### src/rtl/fifo_pkg.sv
// Shared definitions for the syncfifo read path: reader states and default sizing.
package fifo_pkg;

    typedef enum logic [1:0] {
        IDLE,
        FETCH,
        DRAIN
    } rd_state_t;

    localparam int unsigned DEF_WIDTH     = 8;
    localparam int unsigned DEF_BURST_LEN = 16;

endpackage

### src/rtl/fifo_burst_reader_if.sv
// FIFO read port plus outgoing valid/ready stream of the burst reader.
interface fifo_burst_reader_if
    import fifo_pkg::*;
#(
    parameter int unsigned WIDTH = DEF_WIDTH
) ();

    logic             fifo_rd_en;
    logic [WIDTH-1:0] fifo_data_out;
    logic             fifo_empty;
    logic             fifo_prog_empty;
    logic             m_valid;
    logic             m_ready;
    logic [WIDTH-1:0] m_data;
    logic             m_last;

    modport master (
        output fifo_rd_en, m_valid, m_data, m_last,
        input  fifo_data_out, fifo_empty, fifo_prog_empty, m_ready
    );

    modport slave (
        input  fifo_rd_en, m_valid, m_data, m_last,
        output fifo_data_out, fifo_empty, fifo_prog_empty, m_ready
    );

endinterface

### src/rtl/skid_buf2.sv
// Two-entry in-order buffer; entry 0 is the head presented downstream.
module skid_buf2 #(
    parameter int unsigned WIDTH = 8
) (
    input  logic             clk,
    input  logic             rst,
    input  logic             push,
    input  logic [WIDTH-1:0] push_data,
    input  logic             pop,
    output logic             valid,
    output logic [WIDTH-1:0] data,
    output logic [1:0]       occ
);

    logic [WIDTH-1:0] entry0;
    logic [WIDTH-1:0] entry1;

    always_ff @(posedge clk) begin
        if (rst) begin
            occ    <= '0;
            entry0 <= '0;
            entry1 <= '0;
        end else begin
            case ({push, pop})
                2'b10: begin
                    if (occ == 2'd0) entry0 <= push_data;
                    else             entry1 <= push_data;
                    occ <= occ + 2'd1;
                end
                2'b01: begin
                    entry0 <= entry1;
                    occ    <= occ - 2'd1;
                end
                2'b11: begin
                    // occupancy unchanged; new word lands behind whatever remains
                    if (occ == 2'd1) begin
                        entry0 <= push_data;
                    end else begin
                        entry0 <= entry1;
                        entry1 <= push_data;
                    end
                end
                default: ;
            endcase
        end
    end

    assign valid = (occ != 2'd0);
    assign data  = entry0;

endmodule

### src/rtl/fifo_burst_reader.sv
// Drains fixed-length bursts from syncfifo into a valid/ready stream with m_last framing.
module fifo_burst_reader
    import fifo_pkg::*;
#(
    parameter int unsigned WIDTH     = DEF_WIDTH,
    parameter int unsigned BURST_LEN = DEF_BURST_LEN,
    parameter int unsigned CNT_W     = $clog2(BURST_LEN + 1)
) (
    input  logic                clk,
    input  logic                rst,
    input  logic                en,
    fifo_burst_reader_if.master bus,
    output logic                busy,
    output logic [CNT_W-1:0]    rd_cnt
);

    localparam logic [CNT_W-1:0] LAST_IDX  = CNT_W'(BURST_LEN - 1);
    localparam logic [CNT_W-1:0] BURST_CNT = CNT_W'(BURST_LEN);

    rd_state_t        state;
    rd_state_t        state_nxt;
    logic [CNT_W-1:0] out_cnt;
    logic             inflight;
    logic             rd_en;
    logic             pop;
    logic             last_beat;
    logic             credit_ok;
    logic [2:0]       credit_used;
    logic [1:0]       occ;
    logic             skid_valid;
    logic [WIDTH-1:0] skid_data;

    skid_buf2 #(
        .WIDTH(WIDTH)
    ) u_skid (
        .clk       (clk),
        .rst       (rst),
        .push      (inflight),
        .push_data (bus.fifo_data_out),
        .pop       (pop),
        .valid     (skid_valid),
        .data      (skid_data),
        .occ       (occ)
    );

    assign pop       = skid_valid && bus.m_ready;
    assign last_beat = (out_cnt == LAST_IDX);

    // A read is issued only if its word still has a skid slot when it lands next cycle.
    assign credit_used = 3'(occ) + 3'(inflight);
    assign credit_ok   = credit_used < (3'd2 + 3'(pop));

    always_comb begin
        state_nxt = state;
        rd_en     = 1'b0;
        case (state)
            IDLE: begin
                if (en && !bus.fifo_prog_empty) state_nxt = FETCH;
            end
            FETCH: begin
                rd_en = !bus.fifo_empty && (rd_cnt < BURST_CNT) && credit_ok;
                if (rd_en && (rd_cnt == LAST_IDX)) state_nxt = DRAIN;
            end
            DRAIN: begin
                if (pop && last_beat) state_nxt = IDLE;
            end
            default: state_nxt = IDLE;
        endcase
    end

    always_ff @(posedge clk) begin
        if (rst) begin
            state    <= IDLE;
            rd_cnt   <= '0;
            out_cnt  <= '0;
            inflight <= 1'b0;
        end else begin
            state    <= state_nxt;
            inflight <= rd_en;
            if (pop && last_beat) begin
                rd_cnt  <= '0;
                out_cnt <= '0;
            end else begin
                if (rd_en) rd_cnt  <= rd_cnt + CNT_W'(1);
                if (pop)   out_cnt <= out_cnt + CNT_W'(1);
            end
        end
    end

    assign bus.fifo_rd_en = rd_en;
    assign bus.m_valid    = skid_valid;
    assign bus.m_data     = skid_data;
    assign bus.m_last     = skid_valid && last_beat;
    assign busy           = (state != IDLE);

endmodule
### src/flat_wrapper.sv
// flat-port wrapper written by rule: the top's interface ports become plain ports
module fifo_burst_reader_flat import fifo_pkg::*;
#(
    parameter int unsigned WIDTH     = DEF_WIDTH,
    parameter int unsigned BURST_LEN = DEF_BURST_LEN,
    parameter int unsigned CNT_W     = $clog2(BURST_LEN + 1)
)
  (clk, rst, en, busy, rd_cnt, bus_fifo_rd_en, bus_m_valid, bus_m_data, bus_m_last, bus_fifo_data_out, bus_fifo_empty, bus_fifo_prog_empty, bus_m_ready);
  fifo_burst_reader_if #(.WIDTH(WIDTH)) bus_i ();
  input  logic clk;
  input  logic rst;
  input  logic en;
  output logic busy;
  output logic [CNT_W-1:0] rd_cnt;
  output wire logic [$bits(bus_i.fifo_rd_en)-1:0] bus_fifo_rd_en;
  output wire logic [$bits(bus_i.m_valid)-1:0] bus_m_valid;
  output wire logic [$bits(bus_i.m_data)-1:0] bus_m_data;
  output wire logic [$bits(bus_i.m_last)-1:0] bus_m_last;
  input wire logic [$bits(bus_i.fifo_data_out)-1:0] bus_fifo_data_out;
  input wire logic [$bits(bus_i.fifo_empty)-1:0] bus_fifo_empty;
  input wire logic [$bits(bus_i.fifo_prog_empty)-1:0] bus_fifo_prog_empty;
  input wire logic [$bits(bus_i.m_ready)-1:0] bus_m_ready;
  assign bus_fifo_rd_en = bus_i.fifo_rd_en;
  assign bus_m_valid = bus_i.m_valid;
  assign bus_m_data = bus_i.m_data;
  assign bus_m_last = bus_i.m_last;
  assign bus_i.fifo_data_out = bus_fifo_data_out;
  assign bus_i.fifo_empty = bus_fifo_empty;
  assign bus_i.fifo_prog_empty = bus_fifo_prog_empty;
  assign bus_i.m_ready = bus_m_ready;
  fifo_burst_reader #(.WIDTH(WIDTH), .BURST_LEN(BURST_LEN), .CNT_W(CNT_W)) u_core (.clk(clk), .rst(rst), .en(en), .bus(bus_i), .busy(busy), .rd_cnt(rd_cnt));
endmodule
### config.mk
export PLATFORM = ihp-sg13g2
export DESIGN_NAME = fifo_burst_reader_flat
export DESIGN_NICKNAME = d
export VERILOG_FILES = /design/src/rtl/fifo_pkg.sv /design/src/rtl/fifo_burst_reader_if.sv /design/src/rtl/skid_buf2.sv /design/src/rtl/fifo_burst_reader.sv /design/src/flat_wrapper.sv
export SDC_FILE = /design/constraint.sdc
export NUM_CORES = 1
export LEC_CHECK = 0
export ABC_AREA = 1
export BUFFER_PORTS_ARGS = -buffer_cell sg13g2_buf_2
export CAP_MARGIN = 20
export CORE_UTILIZATION = 50
export DETAILED_ROUTE_END_ITERATION = 12
export GPL_TIMING_DRIVEN = 0
export PLACE_DENSITY = 0.74
export SETUP_SLACK_MARGIN = 0.02
export SYNTH_ARGS = -nofsm -noshare
export SYNTH_HDL_FRONTEND = slang
export SYNTH_SLANG_ARGS = --single-unit
### constraint.sdc
create_clock -name clk -period 0.95 [get_ports clk]
set_input_delay 0.095 -clock clk [delete_from_list [all_inputs] [get_ports clk]]
set_output_delay 0.095 -clock clk [all_outputs]
set_load 0.05 [all_outputs]
==> results of run 1 <==
==> logic make-up after synthesis <==
family                    synth area share (%)
AOI/OAI and AO/OA                         17.4
other                                    0.254
xor gates and xnor gates                  1.02
and+or+nand+nor                           18.6
buffers and inverters                     9.48
DFF                                       53.2
==> cells in the final DEF (no fill, tap or decap) <==
| cell | instances |
|---|---|
| a21oi_1 | 22 |
| a21oi_2 | 5 |
| buf_1 | 30 |
| buf_16 | 3 |
| buf_2 | 33 |
| buf_4 | 14 |
| buf_8 | 7 |
| dfrbpq_1 | 25 |
| dfrbpq_2 | 6 |
| dlygate4sd3_1 | 1 |
| inv_1 | 19 |
| inv_2 | 2 |
| inv_4 | 3 |
| nand2_1 | 24 |
| nand2_2 | 5 |
| nand2b_1 | 1 |
| nand3_1 | 9 |
| nand4_1 | 2 |
| nor2_1 | 12 |
| nor2_2 | 9 |
| nor2b_1 | 2 |
| nor2b_2 | 2 |
| nor3_2 | 1 |
| o21ai_1 | 27 |
| tiehi | 31 |
| xnor2_1 | 1 |
| xor2_1 | 1 |
==> metal layers <==
layer | global-route usage, % | vias to the layer above | wire length, um
Metal1 | - | 817 | -
Metal2 | 18.4 | 645 | 3120
Metal3 | 8.99 | 55 | 2140
Metal4 | 0 | 0 | 302
Metal5 | 0 | - | 0
==> flip-flops by register name, summed over array words and instances, names as in the netlist <==
| name | cells |
|---|---|
| u_core.u_skid.occ | 2 |
| u_core.out_cnt | 5 |
| u_core.rd_cnt | 5 |
| u_core.state | 2 |
| u_core.u_skid.entry1 | 8 |
| u_core.inflight | 1 |
| u_core.u_skid.data | 8 |
==> worst min-delay path, stage by stage <==
cell and delay [ns]:
buf_2 0.06, inv_1 0.04, a21oi_1 0.05
==> through the flow <==
stage / util [%] / std cells / hold slack, ns / setup slack, ns
3_5_place_dp: 63.0 / 250 / 0.241 / -0.242
4_1_cts: 71.5 / 285 / 0.00620 / -0.0647
5_1_grt: 75.8 / 297 / 0.0550 / -0.179
3_3_place_gp: 62.3 / 245 / 0.242 / -0.0932
2_1_floorplan: - / 215 / 0.148 / 0.0241
6_report: 75.8 / 297 / 0.0551 / -0.0960
==> where the power goes <==
group	switching [mW]	internal, mW
Sequential	0.0154	1.81
Combinational	0.182	0.122
Clock	0.330	0.408
Total	0.527	2.34
==> how the worst max path moves through the flow <==
| stage | startpoint | end | depth (start not counted) |
|---|---|---|---|
| floorplan | u_core.rd_cnt[4] | bus_fifo_rd_en | 5 |
| global placement | u_core.u_skid.occ[0] | u_core.u_skid.data[4] | 6 |
| detailed placement | u_core.u_skid.occ[0] | u_core.u_skid.data[5] | 9 |
| CTS | u_core.u_skid.occ[0] | u_core.u_skid.data[5] | 9 |
| global route | u_core.u_skid.occ[0] | u_core.u_skid.data[4] | 8 |
| finish | u_core.u_skid.occ[0] | u_core.u_skid.data[4] | 8 |
==> repair_timing <==
| action | in CTS | in global routing |
|---|---|---|
| setup endpoints to repair | 25 | 29 |
| cloned | 0 | 0 |
| resized for setup | 31 | 23 |
| pin swaps | 11 | 16 |
| hold buffers | 0 | 1 |
| hold endpoints to repair | 0 | 2 |
| setup buffers | 20 | 14 |
==> final cells by class <==
class                   instances  area [um2]
plain buffers                   7         138
clock buffers                  14         167
clock inverters                 1        5.44
fillers                       229        1300
inverters                      23         145
multi-input cells             123        1130
flip-flops and latches         31        1530
tie cells                      31         225
repair buffers                 67         733
==> impl_metrics.tcl, run 1 <==
set metrics [dict create \
    status "finished, violations left" \
    violations "negative setup slack" \
    post_drt_wl_per_cell_um 18.7 \
    final_nets 307 \
    yosys.area.top_type_share_pct 53.2 \
    cts_buffers 9 \
    firstDrtPassIters 4 \
    drt-vias-per-instance 5.11 \
    worst_pin_slew_ns 0.178 \
    maxCapViolCount 0 \
    postRouteAntennaNets 0 \
    power.total_mw 2.87 \
    synth.area.top_cells "dfrbpq_1, o21ai_1, a21oi_1" \
    fin_tns_setup_ns -0.634 \
    max_clock_freq_ghz 0.956 \
    crit_slowest_cell "dfrbpq_2" \
    drv_fanout 0 \
    post-route-period-util_pct 110 \
    tapCellCount 0 \
    cts-root-buf "buf_4" \
    vias 1517 \
    start_util_pct 53.0 \
    hold_path_class "in -> reg" \
    reg2regPathDepth 8 \
    p_leak_nw 115 \
    placed_area_um2 3390 \
    crit_chain "nor2_2 -> nor2_2 -> inv_4 -> o21ai_1 -> buf_8 -> buf_4 -> o21ai_1 -> a21oi_1" \
    rsz0062_at_grt "true" \
    synth_ff_type "dfrbpq_1" \
    fin_area_um2 4080 \
    grt.total_usage_pct 6.55 \
    grt_pass1_wl_mm 8.64 \
    r2r-start "u_core.u_skid.occ[0]" \
    seq_area_frac_synth_pct 53.2 \
    min_from "bus_fifo_data_out[6]" \
    power.density_nw_per_um2 704 \
    antenna_found_initial 0 \
    rrSetupSlack_ns -0.1 \
    grt_pass1_vias 1455 \
    overflow 0 \
    layout_setup_ws_ns -0.0960 \
    core.rowCount 19 \
    cts_tree "built" \
    critPathArrivalTime_ns 1.14 \
    n_antenna_cell 0 \
    cp_num_buf_inv 3 \
    synth_largest_area_cell "dfrbpq_1" \
    max_stage_delay_ns 0.21 \
    cts.clk_slew.worst_paths_ns 0.04 \
    drc 0 \
    fp.dieW_um 111 \
    ir_worst_vdd_mv 10.0 \
    avgSynthCellArea_um2 15.4 \
    yosysWarnings 1 \
    clock-sinks 31 \
    drive_above_1_share_pct 30.3 \
    worstPathRequired_ns 1.04 \
    grt_start_max_net_pins 9 \
    ios 31 \
    post-synth-top-count-cell "dfrbpq_1" \
    syn_to_final_growth_pct 42.9 \
    finalSetupViolations 10 \
    slew_headroom_pct 92.9 \
    timing.rr.end "u_core.u_skid.data[4]" \
    synthDistinctLibCells 24 \
    gp_congestion 0.490 \
    synth_cells 185 \
    netlist_area_um2 2850 \
    core_area_um2 5380 \
    min_period_ns 1.05 \
    critPathMaxFanout 6 \
    fin_skew_ns 0.00475 \
    crit_family "buffers and inverters" \
    start_kind "register" \
    cts_max_level 3 \
    die_area_um2 12200 \
    end_kind "register" \
    drtIter0Drc 76 \
    place.detailed.hpwl_mm 3.69 \
    whs_path_depth 3 \
    drv_slew 0 \
    clockBufferDepth 2 \
    synth_commonest_cells "dfrbpq_1, nand2_1, o21ai_1" \
    crit_type "reg -> reg" \
    clock_latency_ns 0.22 \
    synth-seq-cells 31 \
    wl_mm 5.57 \
    die_h_um 111 \
    numPortBuffers 30 \
    min_delay_worst_endpoint "u_core.u_skid.entry1[6]" \
    hold_violations 0 \
]
(Power assumes the default switching activity.)
==> run 2: changes to the inputs <==
- PLACE_DENSITY: 0.74 -> not set
- PLACE_DENSITY_LB_ADDON: not set -> 0.08
- SLEW_MARGIN: not set -> 30
==> run 2 against run 1 <==
The flow still finishes with violations (negative setup slack). Combinational power up 3%. Routed wire length up 1.9%. Clock skew down 0.00067 ns. Worst setup slack better by 0.013 ns. Fmax up 1.2%. Die area unchanged. Flip-flop and latch count unchanged. Critical path depth up 1. Cell count up 1.3%. Critical endpoint is now u_core.u_skid.data[1]. Largest power group unchanged.
==> impl_metrics.tcl, run 2 (synthesis gave the netlist of run 1 again) <==
set metrics [dict create \
    ir_worst_vdd_mv 10.6 \
    power.density_nw_per_um2 706 \
    max_stage_delay_ns 0.21 \
    p_leak_nw 107 \
    r2r-start "u_core.u_skid.occ[0]" \
    post_drt_wl_per_cell_um 18.8 \
    rsz0062_at_grt "true" \
    cts-root-buf "buf_4" \
    wl_metal4_um 131 \
    clockBufferDepth 2 \
    drv_fanout 0 \
    min_from "rst" \
    postRouteAntennaNets 0 \
    die_area_um2 12200 \
    rrSetupSlack_ns -0.08 \
    grt_pass1_vias 1506 \
    whs_path_depth 2 \
    cts_tree "built" \
    cts_buffers 9 \
    fp.dieW_um 111 \
    drive_above_1_share_pct 32.6 \
    placed_cells 250 \
    clock_latency_ns 0.21 \
    final_cell_mix "buf_1, buf_2, tiehi" \
    cts_max_level 3 \
    core.rowCount 19 \
    slew_headroom_pct 92.5 \
    grt_start_max_net_pins 9 \
    crit_chain "nor2_2 -> nor2_2 -> inv_4 -> o21ai_1 -> buf_8 -> buf_16 -> buf_16 -> buf_1 -> a21oi_1" \
    worstPathRequired_ns 1.04 \
    n_antenna_cell 0 \
    placed_area_um2 3390 \
    drc 0 \
    syn_to_final_growth_pct 44.0 \
    final_cells 301 \
    power.total_mw 2.90 \
    drv_slew 0 \
    ios 31 \
    tapCellCount 0 \
    cts.clk_slew.worst_paths_ns 0.04 \
    gp_congestion 0.480 \
    grt.total_usage_pct 6.63 \
    utilization_pct 76.3 \
    status "finished, violations left" \
    crit_slowest_cell "dfrbpq_2" \
    multiInputGateArea_um2 1170 \
    fillers 252 \
    crit_type "reg -> reg" \
    start_util_pct 53.0 \
    vias 1528 \
    min_period_ns 1.03 \
    numPortBuffers 30 \
    drtIter0Drc 105 \
    die_h_um 111 \
    reg2regPathDepth 9 \
    finalSetupViolations 22 \
    start_kind "register" \
    end_kind "register" \
    wl_mm 5.67 \
    antenna_found_initial 0 \
    wl_metal3_mm 2.16 \
    hold_violations 0 \
    critPathArrivalTime_ns 1.13 \
    grt_pass1_wl_mm 9.07 \
    drt-vias-per-instance 5.08 \
    postCtsHoldBufs 0 \
    max_clock_freq_ghz 0.968 \
    hold_path_class "in -> reg" \
    final_nets 310 \
    wl_metal2_mm 3.37 \
    fin_skew_ns 0.00408 \
    layout_setup_ws_ns -0.0835 \
    overflow 0 \
    maxCapViolCount 0 \
    critPathMaxFanout 8 \
    worst_pin_slew_ns 0.188 \
    crit_start "u_core.u_skid.occ[0]" \
    min_delay_worst_endpoint "u_core.state[0]" \
    timing.rr.end "u_core.u_skid.data[1]" \
    ff_latch_area_um2 1530 \
    fin_area_um2 4110 \
    place.detailed.hpwl_mm 3.71 \
    post-route-period-util_pct 109 \
    violations "negative setup slack" \
    layout_commonest_cell "buf_1" \
    firstDrtPassIters 4 \
    core_area_um2 5380 \
    clock-sinks 31 \
]
[run 2: cell types whose count changed in the layout (fill, tap and decap cells not counted), sizes merged]
cell / previous run / this run
dlygate4sd3: 1 / 0
buf: 87 / 92
[run 2: cell type report]
class                      instances  share of cell area, %
sequential                        31                   37.3
multi-input combinational        123                   28.5
timing repair buffer              70                   17.5
tie                               31                   5.48
clock buffer                      15                   4.24
inverter                          23                   3.54
buffer                             7                   3.36
clock inverter                     1                  0.133
[run 2: worst max-delay path by stage]
stage | endpoint | slack [ns] | cells after the start
finish | u_core.u_skid.data[1] | -0.08 | 9
global route | u_core.out_cnt[1] | -0.17 | 9
CTS | u_core.u_skid.data[6] | -0.06 | 9
detailed placement | u_core.u_skid.data[5] | -0.24 | 9
global placement | u_core.u_skid.data[2] | -0.1 | 6
floorplan | bus_fifo_rd_en | 0.02 | 5
[run 2: report_power, final]
group | switching [mW] | total (mW) | internal [mW]
Sequential | 0.0164 | 1.83 | 1.81
Combinational | 0.187 | 0.312 | 0.124
Clock | 0.337 | 0.758 | 0.420
Total | 0.541 | 2.90 | 2.36
[run 2: timing repair]
item / in CTS / in global routing
endpoints found under the hold margin: 0 / 0
gates resized for setup: 34 / 26
setup endpoints to repair: 24 / 31
pin swaps: 15 / 17
setup buffers: 26 / 13
[run 2: per-stage QoR]
stage / hold slack (ns) / worst slack (ns) / TNS, ns
floorplan: 0.148 / 0.0241 / 0
global placement: 0.240 / -0.0988 / -0.931
detailed placement: 0.242 / -0.238 / -2.77
CTS: 0.0233 / -0.0575 / -0.164
global route: 0.0131 / -0.168 / -3.11
finish: 0.0257 / -0.0835 / -0.984
[run 2: worst max-delay path: cells and delay by family (launching register included)]
family                 cells  cell delay (ns)
DFF                        1             0.21
AOI/OAI and AO/OA          2             0.13
buffers and inverters      5             0.34
and+or+nand+nor            2             0.22
[run 2: layer usage]
| metal | up-vias | part of all wire [%] | track usage (%) |
|---|---|---|---|
| Metal2 | 667 | 59 | 18.8 |
| Metal4 | 0 | 2.3 | 0.118 |
| Metal3 | 34 | 38 | 8.90 |
| Metal1 | 827 | - | - |
| Metal5 | - | 0 | 0 |
==> run 3: changes to the inputs <==
- CELL_PAD_IN_SITES_DETAIL_PLACEMENT: not set -> 1
- CELL_PAD_IN_SITES_GLOBAL_PLACEMENT: not set -> 2
- CORE_UTILIZATION: 50 -> 35
- clock period: 0.95 -> 1 ns (I/O delays scaled with it)
==> run 3 against run 2 <==
Non-clock buffer count up 2. Routed wire length up 14%. Critical endpoint is now u_core.u_skid.entry1[5]. Highest routed layer unchanged. Sequential share of layout area up 0.25 points. Register-to-register slack better by 0.03 ns. Combinational power down 2%. Critical path type unchanged. Fmax down 2.1%. Core utilization down 24 points. Worst hold slack better by 0.00074 ns. Power down 7.9%. First-iteration DRC count down 13%. The flow still finishes with violations (negative setup slack).
==> impl_metrics.tcl, run 3 (synthesis gave the netlist of run 1 again) <==
set metrics [dict create \
    status "finished, violations left" \
    violations "negative setup slack" \
    crit_type "reg -> reg" \
    grt.total_usage_pct 6.01 \
    gp_congestion 0.491 \
    critPathArrivalTime_ns 1.15 \
    rsz0062_at_grt "true" \
    cts-root-buf "buf_4" \
    min_from "rst" \
    maxCapViolCount 0 \
    min_period_ns 1.06 \
    r2r-start "u_core.u_skid.occ[0]" \
    grt_pass1_vias 1570 \
    finalSetupViolations 17 \
    crit_family "buffers and inverters" \
    cts.clk_slew.worst_paths_ns 0.04 \
    hold_ws_ns 0.0264 \
    max_clock_freq_ghz 0.947 \
    core_area_um2 7800 \
    grtUsagemetal2_pct 18.1 \
    top_usage_layer "Metal2" \
    die_h_um 125 \
    p_leak_nw 229 \
    syn_to_final_growth_pct 42.5 \
    layout_setup_ws_ns -0.0559 \
    use_metal4_pct 0 \
    drt-vias-per-instance 5.02 \
    cts_buffers 9 \
    drv_fanout 0 \
    crit_slowest_cell "dfrbpq_2" \
    post_drt_wl_per_cell_um 21.8 \
    worst_pin_slew_ns 0.203 \
    grt_start_max_net_pins 9 \
    power.total_mw 2.67 \
    place.detailed.hpwl_mm 4.73 \
    grt_use_metal3_pct 7.42 \
    clock-sinks 31 \
    final_nets 312 \
    drive_above_1_share_pct 32.3 \
    overflow 0 \
    wl_mm 6.49 \
    core.rowCount 23 \
    drc 0 \
    fillers 559 \
    firstDrtPassIters 4 \
    final_cells 297 \
    clockBufferDepth 2 \
    n_antenna_cell 0 \
    vias 1492 \
    cp_num_buf_inv 4 \
    drtIter0Drc 91 \
    postCtsHoldBufs 0 \
    drv_slew 0 \
    antenna_found_initial 0 \
    whs_path_depth 2 \
    max_stage_delay_ns 0.22 \
    placed_cells 250 \
    layout_commonest_cell "buf_2" \
    reg2regPathDepth 8 \
    clock_latency_ns 0.22 \
    critPathMaxFanout 8 \
    hold_path_class "in -> reg" \
    tapCellCount 0 \
    ios 31 \
    rrSetupSlack_ns -0.06 \
    cpMostUsedCell "buf_2" \
    worstPathRequired_ns 1.09 \
    post-route-period-util_pct 106 \
    fp.dieW_um 125 \
    numPortBuffers 30 \
    fin_skew_ns 0.00566 \
    postRouteAntennaNets 0 \
    start_kind "register" \
    utilization_pct 52.1 \
    slew_headroom_pct 91.9 \
    final_cell_mix "buf_2, tiehi, dfrbpq_1" \
    crit_chain "buf_2 -> nand3_1 -> buf_2 -> a21oi_2 -> buf_8 -> buf_16 -> o21ai_1 -> a21oi_1" \
    die_area_um2 15700 \
    fin_tns_setup_ns -0.463 \
    ir_worst_vdd_mv 12.4 \
    cts_tree "built" \
    end_kind "register" \
    cts_max_level 3 \
    hold_violations 0 \
    min_delay_worst_endpoint "u_core.state[0]" \
    grt_pass1_wl_mm 10.0 \
    start_util_pct 36.5 \
    timing.rr.end "u_core.u_skid.entry1[5]" \
    power.density_nw_per_um2 657 \
]
==> run 3: cell type report <==
cell class,instances,area (um2),share of cell area [%]
timing repair buffer,72,760,18.7
clock inverter,1,5.44,0.134
clock buffer,9,131,3.21
multi-input combinational,123,1140,28.0
sequential,31,1520,37.5
buffer,7,138,3.39
inverter,23,142,3.48
tie,31,225,5.54
==> run 3: where the power goes <==
part	total, mW	internal (mW)	switching (mW)
Sequential	1.74	1.72	0.0162
Combinational	0.305	0.124	0.180
Clock	0.625	0.331	0.294
==> run 3: per-layer routing <==
metal   vias to the layer above  routed length, um  share of wire, %
Metal1                      824                  -                 -
Metal2                      651               4130                64
Metal3                       17               2300                36
Metal4                        0                 50              0.77
Metal5                        -                  0                 0
==> run 3: stage by stage <==
step / area, um2 / setup slack, ns
2_1_floorplan: 3070 / 0.0428
3_3_place_gp: 3340 / -0.0516
3_5_place_dp: 3380 / -0.275
4_1_cts: 3890 / -0.0607
5_1_grt: 4060 / -0.129
6_report: 4060 / -0.0559
==> run 3: what timing repair did <==
action	CTS	global route
setup buffers	29	11
setup endpoints to repair	24	30
gates cloned	0	0
resized for setup	35	24
pin swaps	15	15
==> run 3: worst max-delay path by stage <==
stage,start,to,slack (ns),depth (start not counted)
after floorplan,u_core.u_skid.occ[0],u_core.u_skid.data[5],0.04,7
after global placement,u_core.u_skid.occ[0],u_core.u_skid.data[7],-0.05,6
after detailed placement,u_core.u_skid.occ[0],u_core.u_skid.data[6],-0.27,9
after CTS,u_core.u_skid.occ[0],u_core.u_skid.data[6],-0.06,9
after global routing,u_core.u_skid.occ[0],u_core.rd_cnt[3],-0.13,9
final,u_core.u_skid.occ[0],u_core.u_skid.entry1[5],-0.06,8
==> run 3: worst register-to-register path, stage delays in order (launching register included) <==
cell and delay [ns]:
dfrbpq_2 0.22, buf_2 0.09, nand3_1 0.08, buf_2 0.10, a21oi_2 0.11, buf_8 0.11, buf_16 0.07, o21ai_1 0.06
a21oi_1 0.08
